$ cat src/rtl/hash_msg_feeder.sv
// Transmit-side driver for the DES-S-box hash core input interface.
// Takes a length command plus an upstream byte stream, paces one m_valid pulse
// per byte with GAP_CYCLES idle cycles between pulses, then waits for a rising
// edge on hash_ready to capture the digest (or times out).
module hash_msg_feeder #(
  parameter int unsigned GAP_CYCLES     = 2,
  parameter int unsigned TIMEOUT_CYCLES = 1024
) (
  input  logic        clk,
  input  logic        rst_n,
  input  logic        cmd_valid,
  input  logic [63:0] cmd_len,
  output logic        cmd_ready,
  input  logic        s_valid,
  input  logic [7:0]  s_data,
  output logic        s_ready,
  output logic        m_valid,
  output logic [7:0]  m_message,
  output logic [63:0] m_counter,
  input  logic        hash_ready,
  input  logic [31:0] digest_in,
  output logic [31:0] digest_out,
  output logic        done,
  output logic        timeout_err,
  output logic        busy
);

  typedef enum logic [1:0] {
    IDLE = 2'd0,
    SEND = 2'd1,
    GAP  = 2'd2,
    WAIT = 2'd3
  } state_t;

  localparam logic [3:0]  GAP_LOAD = 4'(GAP_CYCLES);
  // Last WAIT cycle index before the timeout fires.
  localparam logic [15:0] TO_LAST  = 16'(TIMEOUT_CYCLES - 1);
  localparam logic [15:0] TO_MAX   = 16'hFFFF;

  state_t      state_q, state_d;
  logic        m_valid_q, m_valid_d;
  logic [7:0]  m_message_q, m_message_d;
  logic [63:0] m_counter_q, m_counter_d;
  logic [31:0] digest_q, digest_d;
  logic        done_q, done_d;
  logic        timeout_err_q, timeout_err_d;
  logic        hr_q;
  logic [63:0] rem_q, rem_d;
  logic [3:0]  gap_cnt_q, gap_cnt_d;
  logic [15:0] to_cnt_q, to_cnt_d;
  logic        hr_rise;

  // Only a fresh rising edge of hash_ready counts as completion; a level left
  // high from a previous message must not complete the current one.
  assign hr_rise = hash_ready && !hr_q;

  // Next-state and registered-output computation for the feeder FSM.
  always_comb begin
    state_d       = state_q;
    m_valid_d     = 1'b0;
    m_message_d   = m_message_q;
    m_counter_d   = m_counter_q;
    digest_d      = digest_q;
    done_d        = 1'b0;
    timeout_err_d = timeout_err_q;
    rem_d         = rem_q;
    gap_cnt_d     = gap_cnt_q;
    to_cnt_d      = to_cnt_q;
    case (state_q)
      IDLE: begin
        if (cmd_valid) begin
          m_counter_d   = cmd_len;
          rem_d         = cmd_len;
          timeout_err_d = 1'b0;
          to_cnt_d      = 16'd0;
          if (cmd_len == 64'd0) begin
            // Empty message: the core still needs one pulse to start.
            m_valid_d   = 1'b1;
            m_message_d = 8'h00;
            state_d     = WAIT;
          end else begin
            state_d = SEND;
          end
        end
      end
      SEND: begin
        if (s_valid) begin
          m_valid_d   = 1'b1;
          m_message_d = s_data;
          rem_d       = rem_q - 64'd1;
          gap_cnt_d   = GAP_LOAD;
          if (rem_q == 64'd1) begin
            to_cnt_d = 16'd0;
            state_d  = WAIT;
          end else begin
            state_d = GAP;
          end
        end
      end
      GAP: begin
        if (gap_cnt_q <= 4'd1) begin
          state_d = SEND;
        end else begin
          gap_cnt_d = gap_cnt_q - 4'd1;
        end
      end
      WAIT: begin
        // Edge wins over an expiring count in the same cycle.
        if (hr_rise) begin
          digest_d = digest_in;
          done_d   = 1'b1;
          state_d  = IDLE;
        end else if (to_cnt_q >= TO_LAST) begin
          done_d        = 1'b1;
          timeout_err_d = 1'b1;
          state_d       = IDLE;
        end else if (to_cnt_q != TO_MAX) begin
          to_cnt_d = to_cnt_q + 16'd1;
        end
      end
      default: state_d = IDLE;
    endcase
  end

  // Control state and core-facing outputs, cleared by synchronous reset.
  always_ff @(posedge clk) begin
    if (!rst_n) begin
      state_q       <= IDLE;
      m_valid_q     <= 1'b0;
      m_message_q   <= 8'h00;
      m_counter_q   <= 64'd0;
      digest_q      <= 32'd0;
      done_q        <= 1'b0;
      timeout_err_q <= 1'b0;
      hr_q          <= 1'b0;
    end else begin
      state_q       <= state_d;
      m_valid_q     <= m_valid_d;
      m_message_q   <= m_message_d;
      m_counter_q   <= m_counter_d;
      digest_q      <= digest_d;
      done_q        <= done_d;
      timeout_err_q <= timeout_err_d;
      hr_q          <= hash_ready;
    end
  end

  // Working counters; always loaded before they are read, so no reset needed.
  always_ff @(posedge clk) begin
    rem_q     <= rem_d;
    gap_cnt_q <= gap_cnt_d;
    to_cnt_q  <= to_cnt_d;
  end

  assign cmd_ready   = (state_q == IDLE);
  assign s_ready     = (state_q == SEND);
  assign busy        = (state_q != IDLE);
  assign m_valid     = m_valid_q;
  assign m_message   = m_message_q;
  assign m_counter   = m_counter_q;
  assign digest_out  = digest_q;
  assign done        = done_q;
  assign timeout_err = timeout_err_q;

endmodule

$ cat config.mk
export PLATFORM = ihp-sg13g2
export DESIGN_NAME = hash_msg_feeder
export DESIGN_NICKNAME = d
export VERILOG_FILES = /design/src/rtl/hash_msg_feeder.sv
export SDC_FILE = /design/constraint.sdc
export NUM_CORES = 1
export LEC_CHECK = 0
export BUFFER_PORTS_ARGS = -buffer_cell sg13g2_buf_2
export CAP_MARGIN = 20
export CELL_PAD_IN_SITES_DETAIL_PLACEMENT = 0
export CELL_PAD_IN_SITES_GLOBAL_PLACEMENT = 1
export CORE_ASPECT_RATIO = 0.7
export CORE_MARGIN = 20
export CORE_UTILIZATION = 35
export DETAILED_ROUTE_END_ITERATION = 10
export MAX_ROUTING_LAYER = Metal4
export PLACE_DENSITY_LB_ADDON = 0.1
export SLEW_MARGIN = 20
export SYNTH_ARGS = -nofsm -noshare
export SYNTH_HDL_FRONTEND = slang
export SYNTH_SLANG_ARGS = --single-unit
$ cat constraint.sdc
create_clock -name clk -period 2.72 [get_ports clk]
set_input_delay 0.408 -clock clk [delete_from_list [all_inputs] [get_ports clk]]
set_output_delay 0.408 -clock clk [all_outputs]
set_load 0.02 [all_outputs]
==> results of run 1 <==
registers in the layout (all words and copies together) (netlist names):
| name | flops |
|---|---|
| digest_out | 32 |
| done | 1 |
| gap_cnt_q | 4 |
| hr_q | 1 |
| m_counter | 64 |
| m_message | 8 |
| m_valid | 1 |
| rem_q | 64 |
| state_q | 2 |
| timeout_err | 1 |
| to_cnt_q | 16 |
worst max-delay path, delay by kind of cell, from the launching register on:
family,cells,cell delay [ns]
flip-flops,1,0.19
AND/OR/NAND/NOR,4,1.15
AO/OA/AOI/OAI,2,0.15
buffers and inverters,2,0.38
path summary, 6_finish.rpt:
| kind | end | slack, ns | cells past startpoint |
|---|---|---|---|
| worst max-delay path | rem_q[40] | 0.72 | 8 |
| worst min-delay path | hr_q | 0.19 | 2 |
| worst max register to register | rem_q[40] | 0.72 | 8 |
| worst min register to register | to_cnt_q[14] | 0.28 | 1 |
through the flow:
step / power (mW) / area (um2) / util / hold WS (ns) / setup slack [ns]
floorplan: 5.56 / 19400 / - / 0.257 / 1.25
global placement: 6.04 / 21500 / 0.428 / 0.271 / 0.498
detailed placement: 6.05 / 21500 / 0.428 / 0.272 / 0.492
CTS: 8.72 / 23000 / 0.458 / 0.158 / 0.713
global route: 9.03 / 23000 / 0.458 / 0.156 / 0.538
finish: 8.66 / 23000 / 0.458 / 0.192 / 0.718
layer usage:
layer   vias to the layer above  part of all wire  GRT usage
Metal1                     4956                 -          -
Metal4                        0             0.011   0.000244
Metal3                      100              0.49      0.153
Metal5                        -                 0          -
Metal2                     4251              0.50      0.189
power groups by stage:
| stage | logic [mW] | clock network, mW | registers (mW) |
|---|---|---|---|
| 2_1_floorplan | 0.818 | 0 | 4.74 |
| 3_3_place_gp | 1.24 | 0 | 4.79 |
| 3_5_place_dp | 1.25 | 0 | 4.80 |
| 4_1_cts | 1.25 | 2.70 | 4.77 |
| 5_1_grt | 1.40 | 2.81 | 4.81 |
| 6_report | 1.24 | 2.64 | 4.77 |
logic make-up after synthesis:
kind of cell	count (synthesis)	share of synthesized area
DFF	194	0.528
buffers and inverters	133	0.0531
AOI/OAI and AO/OA	302	0.159
other	1	0.000403
muxes	3	0.00302
and+or+nand+nor	521	0.257
cell usage in the layout (no fill, tap or decap):
master	synthesis	layout
nor3_1	38	38
buf_1	79	110
buf_2	12	222
nand4_1	32	32
a22oi_1	33	33
o21ai_1	109	109
tiehi	1	194
nor2_1	52	52
a21oi_1	147	147
buf_16	0	16
nor4_1	40	40
and4_1	1	1
or4_1	5	5
nor3_2	2	2
a21o_1	8	8
nand3b_1	14	14
nor2b_1	13	13
dfrbpq_1	194	194
inv_1	37	39
mux2_1	3	3
nor4_2	7	7
or3_1	5	5
or2_1	9	9
buf_8	0	33
and2_1	25	25
nand3_1	58	58
nand2_1	199	199
and3_1	5	5
nand2b_1	13	13
nor2_2	1	1
a221oi_1	5	5
nand2_2	2	2
cell type report:
cell class	instances	area (um2)
clock buffer	49	1500
clock inverter	2	10.9
fill	3119	27200
inverter	37	201
multi-input combinational	826	7540
sequential	194	9500
tie	194	1410
timing repair buffer	332	2810
==> results.md, run 1 <==
- DR vias: approximately 9300
- Primary FF master, synth: dfrbpq_1
- Sequential-to-total area share from yosys stat: 0.528
- Starting Density: 0.359
- Synthesized cell area: 0.0180 mm2
- FP Rows: 49
- Outcome: finished, violations left
- Switching power total: 1.96 mW
- Rel. slew slack: 0.793
- Share of cells above drive strength 1: 0.173
- Placed insts: between 1500 and 2000
- Num ports: around 220
- Slew @ Worst Pin: ~0.52 ns
- VDD IR-drop max: between 4 and 5 mV
- Routed wl Metal4: roughly 530 um
- #FFs+latches synth: slightly below 200
- Hold path start: hash_ready
- Port buffer count: 218
- DRC viols: 0
- Failing checks: fanout limit
- Die footprint: 0.0715 mm2
- Remaining antenna violation count: 0
- Clk sinks: between 150 and 200
- Slowest-stage cell, CP: nor4_2
- Setup_tns: 0 ns
- Synth Area per Inst: approximately 16 um2
- Fin crit share: 0.736
- CP Launch Type: flip-flop
- Post-Layout Cell Count: between 1500 and 2000
- Final WL: ~47000 um
- Layout area overhead: 27.6%
- Switching share of total power: 0.227
- Synth Instances: around 1200
- Die Ht: between 200 and 250 um
- Initial antenna violation count: 0
- RSZ-0062 raised after global routing: no
- Combinational fraction of design power: 0.144
- Nets: roughly 1700
- Largest net degree at the start of global routing: 17
- Pins Over Slew Limit: 0
- Share of Yosys cell area claimed by the top area cell type: 0.528
- Vias in the first global route: around 10000
- Crit. End Element: flip-flop
- Worst setup path startpoint: rem_q[29]
- Most frequent cells after synthesis: 199 x nand2_1, 194 x dfrbpq_1, 147 x a21oi_1
- Top-count cell post-synth: nand2_1
- CP cell instances: nor4_1, nand3b_1, nor4_2, buf_1, buf_2, nand4_1, o21ai_1, a21oi_1
- Worst-skew pair later-pin latency: 0.38 ns
- Leak Pwr: approximately 1800 nW
- Total CTS buffers: 49
- Netlist cell types: 31
- Synth top area cells: dfrbpq_1 53%, nand2_1 8.0%, a21oi_1 7.4%
- Hold Fails Final Rpt: 0
- CTS tree: done
- Critical Path Fanout Max: 8
- Worst EP arrival: between 2 and 2.5 ns
- Post-layout min period: roughly 2 ns
- Die width: between 300 and 400 um
- Final Setup Violations: 0
- CTS root buf: buf_8
- Max-Cap Viols: 0
- Metal2 Routed Length: roughly 23000 um
- Max-fanout violation count: 1
- R2R Path Start: rem_q[29]
- Post-CTS sizing: 0
- Global-route wire length before repair: between 60000 and 70000 um
- Clock Power Share: 0.305
- Total GRT Usage: 0.117
- DR vias/cell: about 5.7
- Post-synth top area cell: dfrbpq_1
- DPL Wire Length: 37200 um
- Final GP Congestion: 0.693
- Congestion Overflow GR: 0
- # diodes: 0
- Critical Path RT: a little under 3 ns
- Fmax: 0.500 GHz
- Well Taps: 0
- Metal3 WL: between 20000 and 25000 um
- Pwr Density: 377 mW/mm2
- Core area: around 0.05 mm2
- Worst-case clock buffer depth: 3
- Iter 0 DRT Violations: 340
- Max H-tree Level: 5
- Routed WL per cell: around 28 um
- CTS clk-pin slew, worst paths: 0.03 ns
- Hold-fix buffers at CTS: 0
- Critical path class: reg2reg
- Final Skew: slightly above 0.006 ns
- Int Pwr: 6.69 mW
- Reg power frac: 0.551
- Synth Warn #: 1
- Post-CTS Setup Repair Bufs: 0
- Hold WC Path Type: in2reg
- TritonRoute pass-1 iters: 4
- Max incr delay on CP: just under 0.5 ns
(Power assumes the default switching activity.)
==> run 2: changes to the inputs <==
==> constraint.sdc (replaced) <==
create_clock -name clk -period 1.7 [get_ports clk]
set_input_delay 0.255 -clock clk [delete_from_list [all_inputs] [get_ports clk]]
set_output_delay 0.255 -clock clk [all_outputs]
set_load 0.02 [all_outputs]
==> results.md, run 2 (synthesis results as in run 1) <==
- Post-layout min period: 1.57 ns (-0.432 ns)
- Worst-case clock buffer depth: 3 (unchanged)
- Clk sinks: 194 (unchanged)
- DR vias/cell: 5.61 (-1.5%)
- Final WL: 47200 um (+1.5%)
- Slowest-stage cell, CP: nand4_1
- CP bufs+invs: 2 (unchanged)
- Iter 0 DRT Violations: 345 (+1.5%)
- Setup ws final: 0.130 ns (-0.588 ns)
- Total CTS buffers: 49 (unchanged)
- Well Taps: 0 (unchanged)
- Worst EP arrival: 1.82 ns (-0.43 ns)
- Share of cells above drive strength 1: 0.194 (+0.0208)
- Reg2Reg Setup Slack: 0.13 ns (-0.59 ns)
- Nets: 1815 (+4.1%)
- DR vias: 9574 (+2.9%)
- Max-fanout violation count: 1 (unchanged)
- Worst hold slack: 0.0467 ns (-0.145 ns)
- Initial antenna violation count: 0 (unchanged)
- Setup_tns: 0 ns (unchanged)
- Gr busiest metal: Metal2
- CP cell instances: nor4_1, nand4_1, buf_2, nor4_2, buf_8, nand4_1, or4_1, nand4_1
- Post-layout util: 0.475 (+0.0166)
- Total power of the final layout: 14.1 mW (+62%)
- R2R Path End: rem_q[62]
- Num ports: 219 (unchanged)
- Most common cell after layout, fill and taps aside: buf_2
- Pwr Density: 590 mW/mm2 (+57%)
- Reg2Reg Depth: 8 (unchanged)
- Pre-CTS setup slack: 0.00415 ns (-0.487 ns)
- Hold EP: hr_q
- Port buffer count: 218 (unchanged)
- Outcome: finished, violations left
- Hold WC Path Type: in2reg
- Die width: 311 um (unchanged)
- Global-route wire length before repair: 71200 um (+1.8%)
- R2R Path Start: rem_q[27]
- Top Family by Delay on Critical Path: simple AND/OR/NAND/NOR gates
- Critical path class: reg2reg
- Most Frequent Cell on Critical Path: nand4_1
- Die Ht: 230 um (unchanged)
- Pins Over Slew Limit: 0 (unchanged)
- GR Util Metal3: 0.155 (+0.00258)
- Hold path start: hash_ready
- Hold Fails Final Rpt: 0 (unchanged)
- VDD IR-drop max: 15.2 mV (+270%)
- Total GRT Usage: 0.120 (+0.00248)
- DPL Wire Length: 38100 um (+2.6%)
- Cell depth of the worst hold path: 2 (unchanged)
- Worst-skew pair later-pin latency: 0.38 ns (about the same)
- CTS tree: done
- Number of fill cells in the layout: 3113 (-0.19%)
- Largest net degree at the start of global routing: 17 (unchanged)
- Crit. End Element: flip-flop
- Final Setup Violations: 0 (unchanged)
- Critical Path Fanout Max: 8 (unchanged)
- Rel. slew slack: 0.841 (+0.0477)
- DRC viols: 0 (unchanged)
- Commonest non-fill, non-tap cells in the layout: 249 x buf_2, 198 x nand2_1, 194 x tiehi
- CTS root buf: buf_8
- GRT Metal2 Usage: 0.194 (+0.00507)
- Metal4 Use GR: 0 (-0.000244)
- Failing checks: fanout limit
- Final Skew: 0.00500 ns (-0.00110 ns)
- FP Rows: 49 (unchanged)
- Die footprint: 0.0715 mm2 (unchanged)
- Routed WL per cell: 27.7 um (-2.8%)
- Fin crit share: 0.924 (+0.188)
- Slew @ Worst Pin: 0.399 ns (-0.120 ns)
- Fmax: 0.637 GHz (+27%)
- CP Launch Type: flip-flop
- TritonRoute pass-1 iters: 5 (+1)
- Remaining antenna violation count: 0 (unchanged)
- # diodes: 0 (unchanged)
- RSZ-0062 raised after global routing: no
- Final GP Congestion: 0.701 (+1.2%)
- Core area: 0.0501 mm2 (unchanged)
- Max incr delay on CP: 0.21 ns (-0.28 ns)
- Layout area overhead: 32.2%
- Congestion Overflow GR: 0 (unchanged)
- Critical Path RT: 1.95 ns (-1.02 ns)
- Max-Cap Viols: 0 (unchanged)
- Starting Density: 0.359 (unchanged)
- Max H-tree Level: 5 (unchanged)
- Leak Pwr: 1750 nW (-2.5%)
- CTS clk-pin slew, worst paths: 0.03 ns (about the same)
- Vias in the first global route: 10300 (+2.8%)
## run 2: worst register-to-register path: stages (launching register included)
cell and delay [ns]:
dfrbpq_1 0.18, nor4_1 0.19, nand4_1 0.17, buf_2 0.15, nor4_2 0.16, buf_8 0.13
nand4_1 0.21, or4_1 0.21, nand4_1 0.05
## run 2: repair_timing
item / 4_1_cts / 5_1_grt
gates resized for setup: 2 / 6
setup buffers: 0 / 2
hold buffers: 0 / 0
setup endpoints to repair: 6 / 35
pin swaps: 0 / 3
## run 2: cell type report
cell class	instances	area (um2)	share of cell area
tie	194	1410	0.0591
inverter	37	201	0.00846
clock buffer	49	1500	0.0632
timing repair buffer	404	3610	0.152
multi-input combinational	826	7570	0.318
sequential	194	9510	0.399
clock inverter	2	10.9	0.000457
## run 2: how the worst max path moves through the flow
stage | from | to | slack (ns) | cells after the start
3_5_place_dp | rem_q[2] | to_cnt_q[8] | 0.004 | 10
3_3_place_gp | rem_q[2] | to_cnt_q[8] | 0.05 | 10
5_1_grt | rem_q[6] | to_cnt_q[8] | 0.002 | 9
4_1_cts | state_q[1] | s_ready | 0.04 | 6
2_1_floorplan | rem_q[1] | rem_q[58] | 0.23 | 8
6_report | rem_q[27] | rem_q[62] | 0.13 | 8
## run 2: power by group
part | total (mW) | internal, mW | switching (mW)
logic | 2.24 | 0.869 | 1.37
registers | 7.58 | 7.18 | 0.394
clock network | 4.23 | 2.80 | 1.43
## run 2: per-stage QoR
step	area, um2	instances
floorplan	19400	1347
global placement	22200	1654
detailed placement	22200	1654
CTS	23800	1705
global route	23800	1706
finish	23800	1706
## run 2: per-layer routing
layer / vias up / wire length (um)
Metal1: 5119 / -
Metal2: 4345 / 23300
Metal5: - / 0
Metal3: 110 / 23300
Metal4: 0 / 645
==> run 3: changes to the inputs <==
--- a/config.mk
+++ b/config.mk
@@ -12,6 +12,7 @@
 export CORE_ASPECT_RATIO = 0.7
 export CORE_MARGIN = 20
 export CORE_UTILIZATION = 35
+export CTS_CLUSTER_DIAMETER = 100
 export DETAILED_ROUTE_END_ITERATION = 10
 export MAX_ROUTING_LAYER = Metal4
 export PLACE_DENSITY_LB_ADDON = 0.1
==> constraint.sdc (replaced) <==
create_clock -name clk -period 1.5 [get_ports clk]
set_input_delay 0.225 -clock clk [delete_from_list [all_inputs] [get_ports clk]]
set_output_delay 0.225 -clock clk [all_outputs]
set_load 0.02 [all_outputs]
==> results.md, run 3 (synthesis results as in run 1) <==
- Placed insts: 1727 (+4.4%)
- Initial antenna violation count: 0 (unchanged)
- CP cell instances: nor4_2, buf_2, nand4_1, buf_4, nor4_2, buf_8, nand4_1, buf_1, nor3_2, o21ai_1
- Final Skew: 0.00515 ns (+0.000154 ns)
- Critical path class: reg2reg
- Total power of the final layout: 16.4 mW (+16%)
- Cell depth of the worst hold path: 3 (+1)
- Total GRT Usage: 0.123 (+0.00300)
- R2R Path End: rem_q[63]
- RSZ-0062 raised after global routing: yes
- Setup ws final: -0.0745 ns (-0.204 ns)
- Largest net degree at the start of global routing: 17 (unchanged)
- CTS tree: done
- Commonest non-fill, non-tap cells in the layout: 253 x buf_2, 196 x nand2_1, 194 x tiehi
- # diodes: 0 (unchanged)
- TritonRoute pass-1 iters: 4 (-1)
- Hold path start: cmd_len[19]
- Iter 0 DRT Violations: 347 (+0.58%)
- VDD IR-drop max: 39.0 mV (+160%)
- Reg2Reg Depth: 10 (+2)
- Fmax: 0.635 GHz (-0.27%)
- DR vias: 10100 (+5.5%)
- Num ports: 219 (unchanged)
- Hold Fails Final Rpt: 0 (unchanged)
- CTS root buf: buf_8
- Routed WL per cell: 26.8 um (-3.0%)
- DRC viols: 0 (unchanged)
- Combinational fraction of design power: 0.185 (+0.025)
- Pins Over Slew Limit: 0 (unchanged)
- Critical Path RT: 1.75 ns (-0.20 ns)
- Number of fill cells in the layout: 2970 (-4.6%)
- Clock Power Share: 0.294 (-0.007)
- Share of cells above drive strength 1: 0.220 (+0.0258)
- Switching share of total power: 0.231 (+0.00272)
- Port buffer count: 218 (unchanged)
- Rel. slew slack: 0.864 (+0.0234)
- Int Pwr: 12.6 mW (+16%)
- Reg2Reg Setup Slack: -0.07 ns (-0.20 ns)
- Most common cell after layout, fill and taps aside: buf_2
- Worst-skew pair later-pin latency: 0.38 ns (about the same)
- CP Launch Type: flip-flop
- Slew @ Worst Pin: 0.341 ns (-0.0586 ns)
- Post-layout min period: 1.57 ns (+0.00421 ns)
- Outcome: finished, violations left
- Total CTS buffers: 49 (unchanged)
- Fin crit share: 1.05 (+0.126)
- Failing checks: fanout limit, setup timing
- R2R Path Start: rem_q[10]
- Critical Path Fanout Max: 4 (-4)
- Post-Layout Cell Count: 1829 (+7.2%)
- Worst setup path startpoint: rem_q[10]
- Routed wl Metal4: 656 um (+1.7%)
- Crit. End Element: flip-flop
- Layout area overhead: 43.2%
- Die width: 311 um (unchanged)
- DR vias/cell: 5.52 (-1.6%)
- Setup_tns: -0.729 ns (-0.729 ns)
- Remaining antenna violation count: 0 (unchanged)
- Final Setup Violations: 34 (+34)
- Starting Density: 0.359 (unchanged)
- DPL Wire Length: 39200 um (+2.9%)
- FP Rows: 49 (unchanged)
- Pwr Density: 634 mW/mm2 (+7.5%)
- Die footprint: 0.0715 mm2 (unchanged)
- Core area: 0.0501 mm2 (unchanged)
- CTS clk-pin slew, worst paths: 0.03 ns (about the same)
- Worst-case clock buffer depth: 3 (unchanged)
- Hold WC Path Type: in2reg
- Worst setup endpoint: rem_q[63]
- Metal3 WL: 24000 um (+3.4%)
- Slowest-stage cell, CP: dfrbpq_2
- Switching power total: 3.77 mW (+18%)
- Nets: 1938 (+6.8%)
- Leak Pwr: 1670 nW (-4.3%)
- Clk sinks: 194 (unchanged)
- Die Ht: 230 um (unchanged)
- Max-Cap Viols: 0 (unchanged)
- Final GP Congestion: 0.693 (-1.2%)
- Max-fanout violation count: 1 (unchanged)
- Max H-tree Level: 5 (unchanged)
- Vias in the first global route: 10800 (+4.4%)
- Final WL: 49100 um (+4.0%)
- Metal2 Routed Length: 24400 um (+4.6%)
- Global-route wire length before repair: 73300 um (+2.9%)
- Reg power frac: 0.521 (-0.018)
- Congestion Overflow GR: 0 (unchanged)
- Max incr delay on CP: 0.18 ns (-0.03 ns)
- Worst EP arrival: 1.83 ns (about the same)
- Well Taps: 0 (unchanged)
==> run 3: how the worst min path moves through the flow <==
stage | slack (ns) | to
5_1_grt | 0.001 | digest_out[9]
3_3_place_gp | 0.27 | to_cnt_q[15]
6_report | 0.03 | m_counter[19]
4_1_cts | 0.001 | m_counter[19]
3_5_place_dp | 0.27 | to_cnt_q[15]
2_1_floorplan | 0.26 | to_cnt_q[14]
==> run 3: critical path: cells and delay by family (launching register included) <==
| family | cells | cell delay, ns |
|---|---|---|
| compound gates | 1 | 0.09 |
| flops | 1 | 0.18 |
| simple gates | 5 | 0.69 |
| buf+inv | 4 | 0.49 |
==> run 3: power by group through the flow <==
stage	Clock, mW	Sequential [mW]	Combinational [mW]
finish	4.81	8.53	3.02
global route	5.11	8.60	3.34
CTS	4.88	8.52	2.98
detailed placement	0	8.57	2.86
global placement	0	8.55	2.84
floorplan	0	8.59	1.48
==> run 3: cell type report <==
type | instances | area, um2 | share of cell area
clock buffer | 49 | 1500 | 0.0583
inverter | 37 | 205 | 0.00795
tie | 194 | 1410 | 0.0546
timing repair buffer | 527 | 5400 | 0.209
multi-input combinational | 826 | 7750 | 0.301
clock inverter | 2 | 10.9 | 0.000422
sequential | 194 | 9510 | 0.369
==> run 3: metal layers <==
layer / share of wire / vias up / global-route usage
Metal1: - / 5367 / -
Metal2: 0.50 / 4587 / 0.199
Metal3: 0.49 / 144 / 0.159
Metal4: 0.013 / 0 / 0
Metal5: 0 / - / -
==> run 3: repair_timing <==
item,4_1_cts,5_1_grt
hold endpoints to repair,33,1
hold buffers,33,1
setup buffers,6,12
pin swaps,21,40
cloned,0,0
resized for setup,27,42
endpoints found under the setup margin,54,67
==> run 3: through the flow <==
stage | util | setup WS [ns] | hold WS [ns] | instance area (um2)
2_1_floorplan | - | 0.0257 | 0.257 | 19400
3_3_place_gp | 0.460 | -0.163 | 0.270 | 23000
3_5_place_dp | 0.460 | -0.138 | 0.272 | 23000
4_1_cts | 0.505 | -0.0417 | 0.00138 | 25300
5_1_grt | 0.514 | -0.153 | 0.00147 | 25800
6_report | 0.514 | -0.0745 | 0.0342 | 25800
